### config.mk
export PLATFORM = asap7
export DESIGN_NAME = rr_wormhole_arb
export DESIGN_NICKNAME = d
export VERILOG_FILES = /design/src/rtl/rr_wormhole_arb.sv
export SDC_FILE = /design/constraint.sdc
export NUM_CORES = 1
export LEC_CHECK = 0
export BUFFER_PORTS_ARGS = -buffer_cell BUFx2_ASAP7_75t_R
export CAP_MARGIN = 0
export CORE_MARGIN = 1
export CORE_UTILIZATION = 50
export CORNER = WC
export CTS_CLUSTER_DIAMETER = 10
export DETAILED_ROUTE_END_ITERATION = 10
export GPL_TIMING_DRIVEN = 0
export PLACE_DENSITY_LB_ADDON = 0.05
export RECOVER_POWER = 25
export SLEW_MARGIN = 25
export SYNTH_ARGS = -nofsm -noshare
export SYNTH_HDL_FRONTEND = slang
export SYNTH_SLANG_ARGS = --single-unit
### constraint.sdc
# times in ps, capacitances in fF
create_clock -name clk -period 700 [get_ports clk]
set_clock_uncertainty 15 [all_clocks]
set_input_delay 70 -clock clk [delete_from_list [all_inputs] [get_ports clk]]
set_output_delay 70 -clock clk [all_outputs]
set_load 1 [all_outputs]
### src/rtl/rr_wormhole_arb.sv
// Round-robin output-port arbiter with wormhole packet locking.
// Candidates are requests gated by downstream eligibility. A grant is
// registered and held until the packet releases it. The priority pointer
// then moves to the port just after the released one.
module rr_wormhole_arb #(
   parameter int NUM_PORTS = 5,
   parameter int IDX_W     = 3,
   parameter bit LOCK_EN   = 1'b1
) (
   input  logic                 clk,
   input  logic                 rst,
   input  logic [NUM_PORTS-1:0] req_i,
   input  logic [NUM_PORTS-1:0] elig_i,
   input  logic                 advance_i,
   input  logic                 tail_i,
   output logic [NUM_PORTS-1:0] grant_o,
   output logic [IDX_W-1:0]     grant_idx_o,
   output logic                 grant_valid_o
);

   localparam logic [0:0] IDLE = 1'b0;
   localparam logic [0:0] BUSY = 1'b1;

   localparam logic [IDX_W-1:0] NO_GRANT = '1;
   localparam logic [IDX_W-1:0] LAST_IDX = IDX_W'(NUM_PORTS - 1);

   logic [0:0]           state_q, state_d;
   logic [IDX_W-1:0]     ptr_q, ptr_d;
   logic [IDX_W-1:0]     idx_q, idx_d;
   logic [NUM_PORTS-1:0] grant_q, grant_d;

   logic [NUM_PORTS-1:0] cand;
   logic                 release_c;
   logic [IDX_W-1:0]     ptr_after;
   logic [IDX_W-1:0]     start;
   logic                 win_found;
   logic [IDX_W-1:0]     win_idx;
   logic [NUM_PORTS-1:0] win_oh;

   assign cand      = req_i & elig_i;
   assign release_c = advance_i & (LOCK_EN ? tail_i : 1'b1);
   assign ptr_after = (idx_q == LAST_IDX) ? '0 : idx_q + 1'b1;
   // A releasing packet re-arbitrates in the same cycle from the rotated pointer,
   // so back-to-back packets see no bubble.
   assign start     = (state_q == BUSY && release_c) ? ptr_after : ptr_q;

   // Circular first-set search: ports start..N-1 first, then 0..start-1.
   always_comb begin
      win_found = 1'b0;
      win_idx   = NO_GRANT;
      win_oh    = '0;
      for (int unsigned k = 0; k < NUM_PORTS; k++) begin
         if (!win_found && cand[k] && k >= 32'(start)) begin
            win_found = 1'b1;
            win_idx   = IDX_W'(k);
         end
      end
      for (int unsigned k = 0; k < NUM_PORTS; k++) begin
         if (!win_found && cand[k] && k < 32'(start)) begin
            win_found = 1'b1;
            win_idx   = IDX_W'(k);
         end
      end
      for (int unsigned k = 0; k < NUM_PORTS; k++) begin
         if (win_found && win_idx == IDX_W'(k)) begin
            win_oh[k] = 1'b1;
         end
      end
   end

   // Next-state logic: acquire from IDLE, hold or hand over in BUSY.
   always_comb begin
      state_d = state_q;
      ptr_d   = ptr_q;
      idx_d   = idx_q;
      grant_d = grant_q;
      case (state_q)
         IDLE: begin
            if (win_found) begin
               state_d = BUSY;
               idx_d   = win_idx;
               grant_d = win_oh;
            end
         end
         BUSY: begin
            if (release_c) begin
               ptr_d = ptr_after;
               if (win_found) begin
                  idx_d   = win_idx;
                  grant_d = win_oh;
               end else begin
                  state_d = IDLE;
                  idx_d   = NO_GRANT;
                  grant_d = '0;
               end
            end
         end
         default: begin
            state_d = IDLE;
            idx_d   = NO_GRANT;
            grant_d = '0;
         end
      endcase
   end

   // State registers with synchronous reset.
   always_ff @(posedge clk) begin
      if (rst) begin
         state_q <= IDLE;
         ptr_q   <= '0;
         idx_q   <= NO_GRANT;
         grant_q <= '0;
      end else begin
         state_q <= state_d;
         ptr_q   <= ptr_d;
         idx_q   <= idx_d;
         grant_q <= grant_d;
      end
   end

   assign grant_o       = grant_q;
   assign grant_idx_o   = idx_q;
   assign grant_valid_o = (state_q == BUSY);

endmodule

Word level (Yosys, flattened, before mapping)

Cells that the tools add are included.

Input port bits: 14
Register bits: 12
Logic and storage cells: 100

Muxes and demuxes: 38
Eq/ne operators: 7
Add/subtract/negate cells: 1
Reduce and logical (&&, ||, !) cells: 37
$lt $le $gt $ge: 10
Bitwise gates (word level): 3

Operators with widths:

| kind                  | count |
|---|---|
| $mux W3               | 15 |
| $logic_and A1 B1 Y1   | 25 |
| $mux W1               | 17 |
| $mux W5               | 3 |
| $pmux W5 S2           | 1 |
| $logic_not A1 Y1      | 9 |
| $eq A3 B2 Y1 const B  | 2 |
| $eq A3 B3 Y1 const B  | 2 |
| $ge A1 B3 Y1 const A  | 2 |
| $ge A2 B3 Y1 const A  | 2 |
| $lt A1 B3 Y1 const A  | 2 |
| $lt A2 B3 Y1 const A  | 2 |
| $pmux W3 S2           | 1 |
| $and A5 B5 Y5         | 1 |
| $reduce_and A2 Y1     | 2 |
| $add A3 B1 Y3 const B | 1 |
| $eq A3 B1 Y1 const B  | 1 |
| $ge A3 B3 Y1 const A  | 1 |
| $logic_not A3 Y1      | 1 |
| $lt A3 B3 Y1 const A  | 1 |
| $ne A2 B1 Y1 const B  | 1 |
| $ne A2 B2 Y1 const B  | 1 |
| $pmux W1 S2           | 1 |
| $and A1 B1 Y1         | 1 |
| $not A1 Y1            | 1 |

Logic depth before layout (Yosys ltp)

Gate-level depths: netlist of run 1.

Depth after elaboration: 48
Gate-level depth with buffers: 9
Mapped depth without buffers: 8

Worst setup path after synthesis of run 1

OpenSTA, ideal clock, no wires.

Path type: reg-to-reg
Start: register idx_q[1], in the netlist grant_idx_o[1]
End: register grant_q[0], in the netlist grant_o[0]
Setup time: 8.2 ps
Required time: 676.8 ps
Setup slack: 193.4 ps
Arrival: 483.3 ps
Cell stages (with the launch flop): 10
Period minus slack after synthesis: 506.6 ps
Path through: DFFHQNx1 -> XOR2x1 -> OR3x1 -> AO21x1 -> OA211x2 -> AO21x1 -> AO22x2 -> AO21x1 -> AO32x1 -> BUFx3

Longest elaborated chain between the ends: 48
Elaborated cells on any way between the ends: 71
Those cells by class: add/sub (1); order compare (10); eq/ne (2); mux (27); reduce/logical (31)

RTL lines:

| item                                          | RTL line | RTL |
|---|---|---|
| from (decl)                                   | 29       | `logic [IDX_W-1:0] idx_q, idx_d;` |
| from (signal assigned)                        | 116      | `idx_q <= idx_d;` |
| $add A3 B1 Y3 or $eq A3 B3 Y1 (tied branches) | 42       | `assign ptr_after = (idx_q == LAST_IDX) ? '0 : idx_q + 1'b1;` |
| $mux W3 (*)                                   | 42       |  |
| $mux W3 (*)                                   | 45       | `assign start = (state_q == BUSY && release_c) ? ptr_after : ptr_q;` |
| $ge A1 B3 Y1                                  | 53       | `if (!win_found && cand[k] && k >= 32'(start)) begin` |
| $logic_and A1 B1 Y1                           | 53       |  |
| $mux W1                                       | 53       |  |
| $logic_not A1 Y1                              | 53       |  |
| $logic_and A1 B1 Y1 (2 in series)             | 53       |  |
| [... 30 more ...]                             | n/a      |  |
| $logic_and A1 B1 Y1 (2 in series)             | 59       | `if (!win_found && cand[k] && k < 32'(start)) begin` |
| $mux W3                                       | 59       |  |
| $logic_not A3 Y1                              | 65       | `if (win_found && win_idx == IDX_W'(k)) begin` |
| $logic_and A1 B1 Y1                           | 65       |  |
| $mux W1                                       | 65       |  |
| $mux W5                                       | 88       | `if (win_found) begin` |
| $mux W5                                       | 86       | `if (release_c) begin` |
| $pmux W5 S2                                   | 77       | `case (state_q)` |
| to (signal assigned)                          | 117      | `grant_q <= grant_d;` |
| to (decl)                                     | 30       | `logic [NUM_PORTS-1:0] grant_q, grant_d;` |

Mark *: on every way between the ends. The rest lies on a longest branch, timed or not. The select of a mux whose other input is x is not followed.
A chain may end at the register's enable or synchronous reset.

Worst setup path in the final report of run 1

Same ends and word-level chain as after synthesis.

==> impl_summary.txt, run 1 <==
----------------------------------------------------
[Timing]
  Final setup viols ... 0
  Setup repair after global routing missed its margin ... no
  Achievable Freq ... 1.85 GHz
  Tcrit/Tclk final ... 77.4%
  Final Hold Fails ... 0
  Clock period minus final worst setup slack ... 542 ps
  Worst-Margin Slew ... 89.7 ps
  Final setup slack of the worst path ... 158 ps
  Final setup TNS ... 0 ps
  Final Slew Violations ... 0
  Relative max-transition margin ... 72.0%

[Clocking]
  Count of clock tree sinks ... 12
  Root buf cell ... BUFx2_ASAP7_75t_R
  Inserted Clock Buffers ... 3
  Worst-Skew Late Latency ... 61 ps
  Buffers from clock root to sink, at most ... 2
  Hold buffers post-CTS ... 0
  H-tree level count ... 1
  Clock edge transition at the registers on the reported setup and hold paths ... 38 ps
  Cells resized by post-CTS repair ... 0
  Total setup buffers inserted after CTS ... 0
  Clock tree from TritonCTS ... built

[Placement]
  Placed Instances ... 167
  Port Buf Inserts ... 21
  Post-Place Worst Slack ... 169 ps
  Placed wire-length estimate ... 203 um
  Global placer's final weighted congestion ... 0.499

[Floorplan]
  Chip Width ... 7.15 um
  Number of placement rows ... 18
  Placeable core area ... 24.7 um^2
  Chip height ... 7.15 um
  Starting density of the core ... 53.7%
  Number of top-level design ports ... 23
  Overall die area ... 51.1 um^2

[Final layout]
  ANT cells ... 0
  Share of layout cells above drive strength 1 ... 41.5%
  Synthesis-to-layout area growth ... 21.3%
  Final instance count without filler cells ... 171
  Layout Nets ... 150

[Critical path]
  Critical-path cell list ... XOR2x1, OR3x1, NAND2x1, OA211x2, AOI21x1, AO221x1, AO21x1, AO32x1, BUFx3
  Critical path's slowest cell ... DFFHQNx1_ASAP7_75t_R
  Type of the worst setup path ... register to register
  Worst setup EP type ... register
  Max FO, Critical Path ... 6
  Data required time of the worst path ... 745 ps
  Largest stage delay on the critical path ... 113 ps
  Cell type group with the largest total delay on the critical path ... compound AO/OA/AOI/OAI gates
  CP Buf/Inv Count ... 1
  Type of origin of the critical path ... register
  Crit path arrival time ... 587 ps

[Global routing]
  Remaining global-route overflow ... 0
  Overall track demand over capacity in global routing ... 6.34%
  Largest net degree at the start of global routing ... 10
  First-pass GRT wire length ... 412 um
  Via count of the first global-routing pass ... 1042

[Yosys]
  Number of unique standard cell types used by synthesis ... 32
  Netlist area before placement ... 13.2 um^2
  Per-instance average area after synthesis ... 0.120 um^2
  Synth async-reset ratio ... 0%
  Synthesized flop and latch total ... 12
  Synth Flop Type ... DFFHQNx1_ASAP7_75t_R
  Ranking of synthesized cells by instance count ... AND2x2_ASAP7_75t_R, DFFHQNx1_ASAP7_75t_R, INVx1_ASAP7_75t_R, AO21x1_ASAP7_75t_R, NAND2x1_ASAP7_75t_R
  Area contributors post-synth ... DFFHQNx1_ASAP7_75t_R, AND2x2_ASAP7_75t_R, AO21x1_ASAP7_75t_R
  Register area share after synthesis ... 26.4%
  Synthesized net count ... 124
  Gate count of the mapped netlist ... 110
  Yosys warnings ... 1
  Proportion of netlist area held by the largest area contributor ... 26.4%
  Largest area contributor in the netlist ... DFFHQNx1_ASAP7_75t_R

[Run]
  Reported max-cap violation count ... 0

[Route]
  DRT iter0 DRCs ... 10
  Avg WL per Cell ... 1.43 um
  First drt pass iteration count ... 3
  Via total after detailed routing ... 1031
  Routed vias/inst ... 6.03
  Total routed wirelength ... 245 um
  Remaining DRCs ... 0
  Routed Antenna Nets ... 0

[Run status]
  Run status ... finished, final reports clean

[Power and ir drop]
  Power density relative to cell area ... 3060 mW/mm^2
  Pleak ... 179 nW
  Power after layout ... 49.1 uW
  Largest voltage drop on the vdd net ... 0.00162 V

[Min path]
  Worst Hold Class ... input pin to register

----------------------------------------------------
-- final timing paths --
path         slack, ps  cells past startpoint    endpoint            from
max                158                      9  grant_o[0]  grant_idx_o[1]
min                 17                      2  grant_o[1]             rst
max reg2reg        158                      9  grant_o[0]  grant_idx_o[1]
min reg2reg         87                      3  grant_o[1]      grant_o[1]
-- routing by layer --
layer	track usage, %	routed length (um)	part of all wire (%)	vias to the layer above
M2	13.8	97	40	538
M4	2.56	20	8.2	14
M6	0	0	0	0
M3	12.0	113	46	51
M7	0	0	0	-
M1	-	-	-	428
M5	2.79	12	4.9	0
-- final cells by class --
| type | instances | area (um^2) |
|---|---|---|
| Buffer | 4 | 0.350 |
| Clock buffer | 4 | 0.335 |
| Fill cell | 166 | 8.62 |
| Inverter | 13 | 0.583 |
| Multi-Input combinational cell | 81 | 8.70 |
| Sequential cell | 12 | 3.50 |
| Tap cell | 36 | 1.05 |
| Timing Repair Buffer | 21 | 1.53 |
-- stage by stage --
stage	cell area (um^2)	hold WS, ps	util [%]
CTS	16.2	17.3	65.5
global placement	15.8	86.2	64.1
detailed placement	15.8	87.5	64.1
global route	16.1	19.0	65.1
floorplan	13.2	84.3	-
finish	16.1	17.5	65.1
-- cells in the final DEF, fill, tap and decap left out, types with 2 or more instances in the layout --
cell                   n
AND3x1_ASAP7_75t_R     4
DFFHQNx1_ASAP7_75t_R  12
AOI21x1_ASAP7_75t_R    5
INVx1_ASAP7_75t_R     12
OA211x2_ASAP7_75t_R    2
BUFx2_ASAP7_75t_R     26
OAI21x1_ASAP7_75t_R    3
AO21x1_ASAP7_75t_R     9
OR3x1_ASAP7_75t_R      6
AO221x1_ASAP7_75t_R    2
NAND2x1_ASAP7_75t_R    9
AO22x2_ASAP7_75t_R     2
OA21x2_ASAP7_75t_R     6
AND2x2_ASAP7_75t_R    12
AOI221x1_ASAP7_75t_R   2
AOI211x1_ASAP7_75t_R   2
NOR2x1_ASAP7_75t_R     6
-- power by group --
group / leakage [nW] / internal (mW) / switching, mW / total (mW)
clock network: 4.71 / 0.00544 / 0.00566 / 0.0111
logic: 140 / 0.00928 / 0.00936 / 0.0188
registers: 34.0 / 0.0180 / 0.00118 / 0.0192
total: 179 / 0.0327 / 0.0162 / 0.0491
-- state kept, by name, summed over array words and instances, names as in the netlist --
register	cells
ptr_q	3
grant_valid_o	1
grant_o	5
grant_idx_o	3
-- cell families (layout without fill, tap and decap cells) --
kind of cell	Yosys count	after routing	share of synthesized area, %
simple gates	44	44	31.7
compound gates	35	35	31.5
buf+inv	17	42	7.82
flops	12	12	26.4
xor+xnor	2	2	2.53
Note: power is estimated with default switching activity, not from simulation.
==> run 2: changes to the inputs <==
--- a/config.mk
+++ b/config.mk
@@ -8,7 +8,7 @@
 export BUFFER_PORTS_ARGS = -buffer_cell BUFx2_ASAP7_75t_R
 export CAP_MARGIN = 0
 export CORE_MARGIN = 1
-export CORE_UTILIZATION = 50
+export CORE_UTILIZATION = 49
 export CORNER = WC
 export CTS_CLUSTER_DIAMETER = 10
 export DETAILED_ROUTE_END_ITERATION = 10
==> constraint.sdc (replaced) <==
# times in ps, capacitances in fF
create_clock -name clk -period 470 [get_ports clk]
set_clock_uncertainty 15 [all_clocks]
set_input_delay 47 -clock clk [delete_from_list [all_inputs] [get_ports clk]]
set_output_delay 47 -clock clk [all_outputs]
set_load 1 [all_outputs]
==> impl_summary.txt, run 2 (synthesis gave the netlist of run 1 again) <==
----------------------------------------------------
[Clocking]
  Count of clock tree sinks ... 12
  Clock edge transition at the registers on the reported setup and hold paths ... 36 ps
  H-tree level count ... 1
  Clock tree from TritonCTS ... built
  Root buf cell ... BUFx2_ASAP7_75t_R
  Buffers from clock root to sink, at most ... 2
  Worst-Skew Late Latency ... 62 ps
  Inserted Clock Buffers ... 3

[Route]
  Total routed wirelength ... 262 um
  Via total after detailed routing ... 1127
  First drt pass iteration count ... 2
  Remaining DRCs ... 0
  Routed vias/inst ... 6.03
  Avg WL per Cell ... 1.40 um
  DRT iter0 DRCs ... 20
  Routed Antenna Nets ... 0

[Run status]
  Failing checks ... setup timing
  Run status ... complete, but fails checks

[Critical path]
  Crit path arrival time ... 536 ps
  Worst setup EP type ... register
  Type of the worst setup path ... register to register
  Data required time of the worst path ... 497 ps
  Type of origin of the critical path ... register
  Max FO, Critical Path ... 5

[Placement]
  Global placer's final weighted congestion ... 0.500
  Port Buf Inserts ... 21
  Placed wire-length estimate ... 199 um

[Floorplan]
  Number of top-level design ports ... 23
  Overall die area ... 51.8 um^2
  Starting density of the core ... 53.1%
  Placeable core area ... 24.9 um^2
  Chip height ... 7.20 um
  Chip Width ... 7.20 um
  Number of placement rows ... 18

[Timing]
  Final setup slack of the worst path ... -38.5 ps
  Final setup TNS ... -202 ps
  Achievable Freq ... 1.97 GHz
  Relative max-transition margin ... 72.4%
  Worst-Margin Slew ... 88.4 ps
  Final Hold Fails ... 0
  Tcrit/Tclk final ... 108%
  Clock period minus final worst setup slack ... 509 ps
  Final Slew Violations ... 0
  WHS ... 22.3 ps
  Final setup viols ... 8
  Setup repair after global routing missed its margin ... yes

[Final layout]
  Most frequent standard cell in the layout excluding fill and tap cells ... BUFx2_ASAP7_75t_R
  Utilization of the core after routing ... 69.7%
  Number of flip-flops in the largest register ... 5
  Area of the multi-input gates ... 8.76 um^2
  Synthesis-to-layout area growth ... 31.3%
  Share of layout cells above drive strength 1 ... 48.3%
  Sequential standard cell area ... 3.50 um^2
  Layout Nets ... 166
  ANT cells ... 0
  Most frequent cells in the layout ... BUFx2_ASAP7_75t_R, INVx1_ASAP7_75t_R, AND2x2_ASAP7_75t_R, DFFHQNx1_ASAP7_75t_R, AO21x1_ASAP7_75t_R
  Filler Cells Inserted ... 155

[Power and ir drop]
  Power density relative to cell area ... 4440 mW/mm^2
  Pleak ... 200 nW
  Largest voltage drop on the vdd net ... 0.00239 V

[Global routing]
  Largest net degree at the start of global routing ... 10
  First-pass GRT wire length ... 426 um
  Overall track demand over capacity in global routing ... 6.45%
  Via count of the first global-routing pass ... 1090
  Remaining global-route overflow ... 0

[Min path]
  Worst Hold Class ... input pin to register

[Run]
  Reported max-cap violation count ... 0

----------------------------------------------------
[run 2: cell count changes in the layout (fill, tap and decap cells not counted)]
| cell | change |
|---|---|
| BUFx2_ASAP7_75t_R | +15 |
| NAND2x2_ASAP7_75t_R | +1 |
| NAND2x1_ASAP7_75t_R | -1 |
| BUFx8_ASAP7_75t_R | +1 |
[run 2: stage by stage]
step | total power [mW] | area (um^2) | worst slack (ps) | std cells
after floorplan | 0.0521 | 13.2 | -32.6 | 110
after global placement | 0.0575 | 15.8 | -53.1 | 167
after detailed placement | 0.0578 | 15.8 | -57.7 | 167
after CTS | 0.0757 | 16.9 | -44.8 | 181
after global routing | 0.0797 | 17.4 | -49.4 | 187
final | 0.0772 | 17.4 | -38.5 | 187
[run 2: worst paths after layout]
kind                            slack (ps)         end      startpoint  depth (start not counted)
worst max-delay path                   -39  grant_o[1]  grant_idx_o[0]                          8
worst min register to register          85  grant_o[0]      grant_o[0]                          2
worst min-delay path                    22  grant_o[4]             rst                          3
worst max register to register         -39  grant_o[1]  grant_idx_o[0]                          8
[run 2: worst max-delay path: stages, from the launching register on]
cell and delay (ps):
DFFHQNx1_ASAP7_75t_R 108, XOR2x1_ASAP7_75t_R 51, OR3x1_ASAP7_75t_R 67, AO21x1_ASAP7_75t_R 40, OA211x2_ASAP7_75t_R 52, AO21x1_ASAP7_75t_R 35, AO22x2_ASAP7_75t_R 50, OR3x1_ASAP7_75t_R 51
AOI21x1_ASAP7_75t_R 19
[run 2: timing repair]
action,CTS,global route
endpoints found under the hold margin,1,0
pin swaps,17,7
setup buffers,9,6
resized for setup,2,0
endpoints found under the setup margin,7,8
hold buffers,2,0
[run 2: cell type report]
cell class	instances	area share (%)
inverter	13	3.36
buffer	3	2.10
sequential	12	20.1
timing repair buffer	38	16.0
tap	36	6.04
multi-input combinational	81	50.4
clock buffer	4	1.93
[run 2: per-layer routing]
layer,GRT usage [%],routed length (um)
M4,3.11,26
M6,0,0
M2,12.6,99
M3,13.3,123
M5,2.43,12
M7,0,0
[run 2: where the power goes]
group	switching, mW	total [mW]	internal (mW)
clock	0.00835	0.0165	0.00811
sequential	0.00169	0.0286	0.0268
combinational	0.0152	0.0322	0.0168
total	0.0252	0.0772	0.0518
==> run 3: changes to the inputs <==
--- a/config.mk
+++ b/config.mk
@@ -8,14 +8,16 @@
 export BUFFER_PORTS_ARGS = -buffer_cell BUFx2_ASAP7_75t_R
 export CAP_MARGIN = 0
 export CORE_MARGIN = 1
-export CORE_UTILIZATION = 49
+export CORE_UTILIZATION = 50
 export CORNER = WC
 export CTS_CLUSTER_DIAMETER = 10
 export DETAILED_ROUTE_END_ITERATION = 10
 export GPL_TIMING_DRIVEN = 0
 export PLACE_DENSITY_LB_ADDON = 0.05
 export RECOVER_POWER = 25
+export REMOVE_ABC_BUFFERS = 1
 export SLEW_MARGIN = 25
 export SYNTH_ARGS = -nofsm -noshare
 export SYNTH_HDL_FRONTEND = slang
 export SYNTH_SLANG_ARGS = --single-unit
+export TNS_END_PERCENT = 5
==> constraint.sdc (replaced) <==
# times in ps, capacitances in fF
create_clock -name clk -period 625 [get_ports clk]
set_clock_uncertainty 15 [all_clocks]
set_input_delay 62.5 -clock clk [delete_from_list [all_inputs] [get_ports clk]]
set_output_delay 62.5 -clock clk [all_outputs]
set_load 1 [all_outputs]
==> impl_summary.txt, run 3 (synthesis gave the netlist of run 1 again) <==
----------------------------------------------------
[Power and ir drop]
  Combinational power share ... 36.9%
  Cell internal pwr ... 36.1 uW
  Pleak ... 173 nW
  Power density relative to cell area ... 3410 mW/mm^2
  Clock power frac ... 22.5%
  Largest voltage drop on the vdd net ... 0.00163 V
  Net switching power of the design ... 17.6 uW
  Switching part of the total power ... 32.6%
  Flop pwr share ... 40.6%

[Timing]
  Final setup TNS ... 0 ps
  Achievable Freq ... 1.93 GHz
  Final Slew Violations ... 0
  Clock period minus final worst setup slack ... 519 ps
  Relative max-transition margin ... 61.0%
  Final Hold Fails ... 0
  Final setup viols ... 0
  Worst-Margin Slew ... 125 ps
  Tcrit/Tclk final ... 83.1%
  Setup repair after global routing missed its margin ... no

[Run status]
  Run status ... finished, final reports clean

[Critical path]
  Type of origin of the critical path ... register
  Critical-path cell list ... XOR2x1, OR3x1, NAND2x1, OA211x2, AOI21x1, AO22x2, OR3x1, AOI21x1
  Type of the worst setup path ... register to register
  Data required time of the worst path ... 650 ps
  Largest stage delay on the critical path ... 111 ps
  CP Buf/Inv Count ... 0
  Crit path arrival time ... 545 ps
  Cell type group with the largest total delay on the critical path ... simple AND/OR/NAND/NOR gates
  Origin of the worst setup path ... grant_idx_o[1]
  Worst reg2reg startpoint ... grant_idx_o[1]
  Critical path's slowest cell ... DFFHQNx1_ASAP7_75t_R
  Worst setup EP type ... register
  Max FO, Critical Path ... 6

[Clocking]
  Hold buffers post-CTS ... 0
  Buffers from clock root to sink, at most ... 2
  Worst-Skew Late Latency ... 61 ps
  Clock tree from TritonCTS ... built
  Inserted Clock Buffers ... 3
  Clock edge transition at the registers on the reported setup and hold paths ... 37 ps
  Count of clock tree sinks ... 12
  H-tree level count ... 1
  Root buf cell ... BUFx2_ASAP7_75t_R
  Total setup buffers inserted after CTS ... 0
  Cells resized by post-CTS repair ... 0

[Placement]
  Placed Instances ... 164
  Global placer's final weighted congestion ... 0.498
  Port Buf Inserts ... 22
  Placed wire-length estimate ... 192 um

[Final layout]
  Synthesis-to-layout area growth ... 19.2%
  ANT cells ... 0
  Filler Cells Inserted ... 148
  Layout Nets ... 147
  Number of flip-flops in the largest register ... 5
  Most frequent cells in the layout ... BUFx2_ASAP7_75t_R, INVx1_ASAP7_75t_R, AND2x2_ASAP7_75t_R, DFFHQNx1_ASAP7_75t_R
  Sequential standard cell area ... 3.50 um^2
  Area of the multi-input gates ... 8.70 um^2
  Share of layout cells above drive strength 1 ... 40.2%
  Most frequent standard cell in the layout excluding fill and tap cells ... BUFx2_ASAP7_75t_R
  Final instance count without filler cells ... 168

[Route]
  Avg WL per Cell ... 1.37 um
  First drt pass iteration count ... 2
  Routed vias/inst ... 6.15
  Remaining DRCs ... 0
  Routed Antenna Nets ... 0
  Total routed wirelength ... 230 um
  DRT iter0 DRCs ... 24
  Via total after detailed routing ... 1033

[Floorplan]
  Overall die area ... 51.1 um^2
  Starting density of the core ... 53.7%
  Chip Width ... 7.15 um
  Number of placement rows ... 18
  Chip height ... 7.15 um
  Number of top-level design ports ... 23
  Placeable core area ... 24.7 um^2

[Run]
  Reported max-cap violation count ... 0

[Global routing]
  First-pass GRT wire length ... 408 um
  Via count of the first global-routing pass ... 999
  Largest net degree at the start of global routing ... 10
  Remaining global-route overflow ... 0
  Overall track demand over capacity in global routing ... 6.24%

[Min path]
  Hold wc startpoint ... rst
  Worst Hold Class ... input pin to register

----------------------------------------------------
[run 3: cell types whose count changed in the layout (fill, tap and decap cells not counted)]
cell and change:
NAND2x1_ASAP7_75t_R +1, BUFx3_ASAP7_75t_R -1, BUFx2_ASAP7_75t_R -16, BUFx8_ASAP7_75t_R -1
NAND2x2_ASAP7_75t_R -1, BUFx5_ASAP7_75t_R -1
[run 3: path summary, 6_finish.rpt]
path | cells after the start | slack [ps] | endpoint
min reg2reg | 2 | 85 | grant_o[0]
max | 8 | 106 | grant_o[1]
max reg2reg | 8 | 106 | grant_o[1]
min | 2 | 12 | grant_o[1]
[run 3: metal layers]
metal	GRT usage (%)	vias to the layer above	wire, um
M4	2.65	16	21
M1	-	422	-
M6	0	0	0
M5	3.04	0	10
M2	13.2	535	91
M3	11.8	60	106
M7	0	-	0
[run 3: area by class of cell]
class,count,area share (%)
Multi-Input combinational cell,81,55.2
Sequential cell,12,22.2
Timing Repair Buffer,22,10.2
Tap cell,36,6.65
Inverter,13,3.70
Clock buffer,4,2.13
[run 3: power by group through the flow]
stage                     logic, mW  clock network [mW]  registers, mW
final                        0.0199              0.0121         0.0219
after global routing         0.0210              0.0131         0.0220
after global placement       0.0197                   0         0.0226
after detailed placement     0.0198                   0         0.0226
after CTS                    0.0199              0.0124         0.0219
after floorplan              0.0156                   0         0.0224
[run 3: stage by stage]
step | worst slack, ps | utilization (%) | hold WS (ps) | area, um^2 | power (mW)
2_1_floorplan | 133 | - | 38.8 | 12.8 | 0.0381
3_3_place_gp | 113 | 62.6 | 85.7 | 15.4 | 0.0423
3_5_place_dp | 111 | 62.6 | 85.1 | 15.4 | 0.0425
4_1_cts | 109 | 63.9 | 11.3 | 15.8 | 0.0542
5_1_grt | 91.3 | 63.9 | 10.9 | 15.8 | 0.0560
6_report | 106 | 63.9 | 12.3 | 15.8 | 0.0539
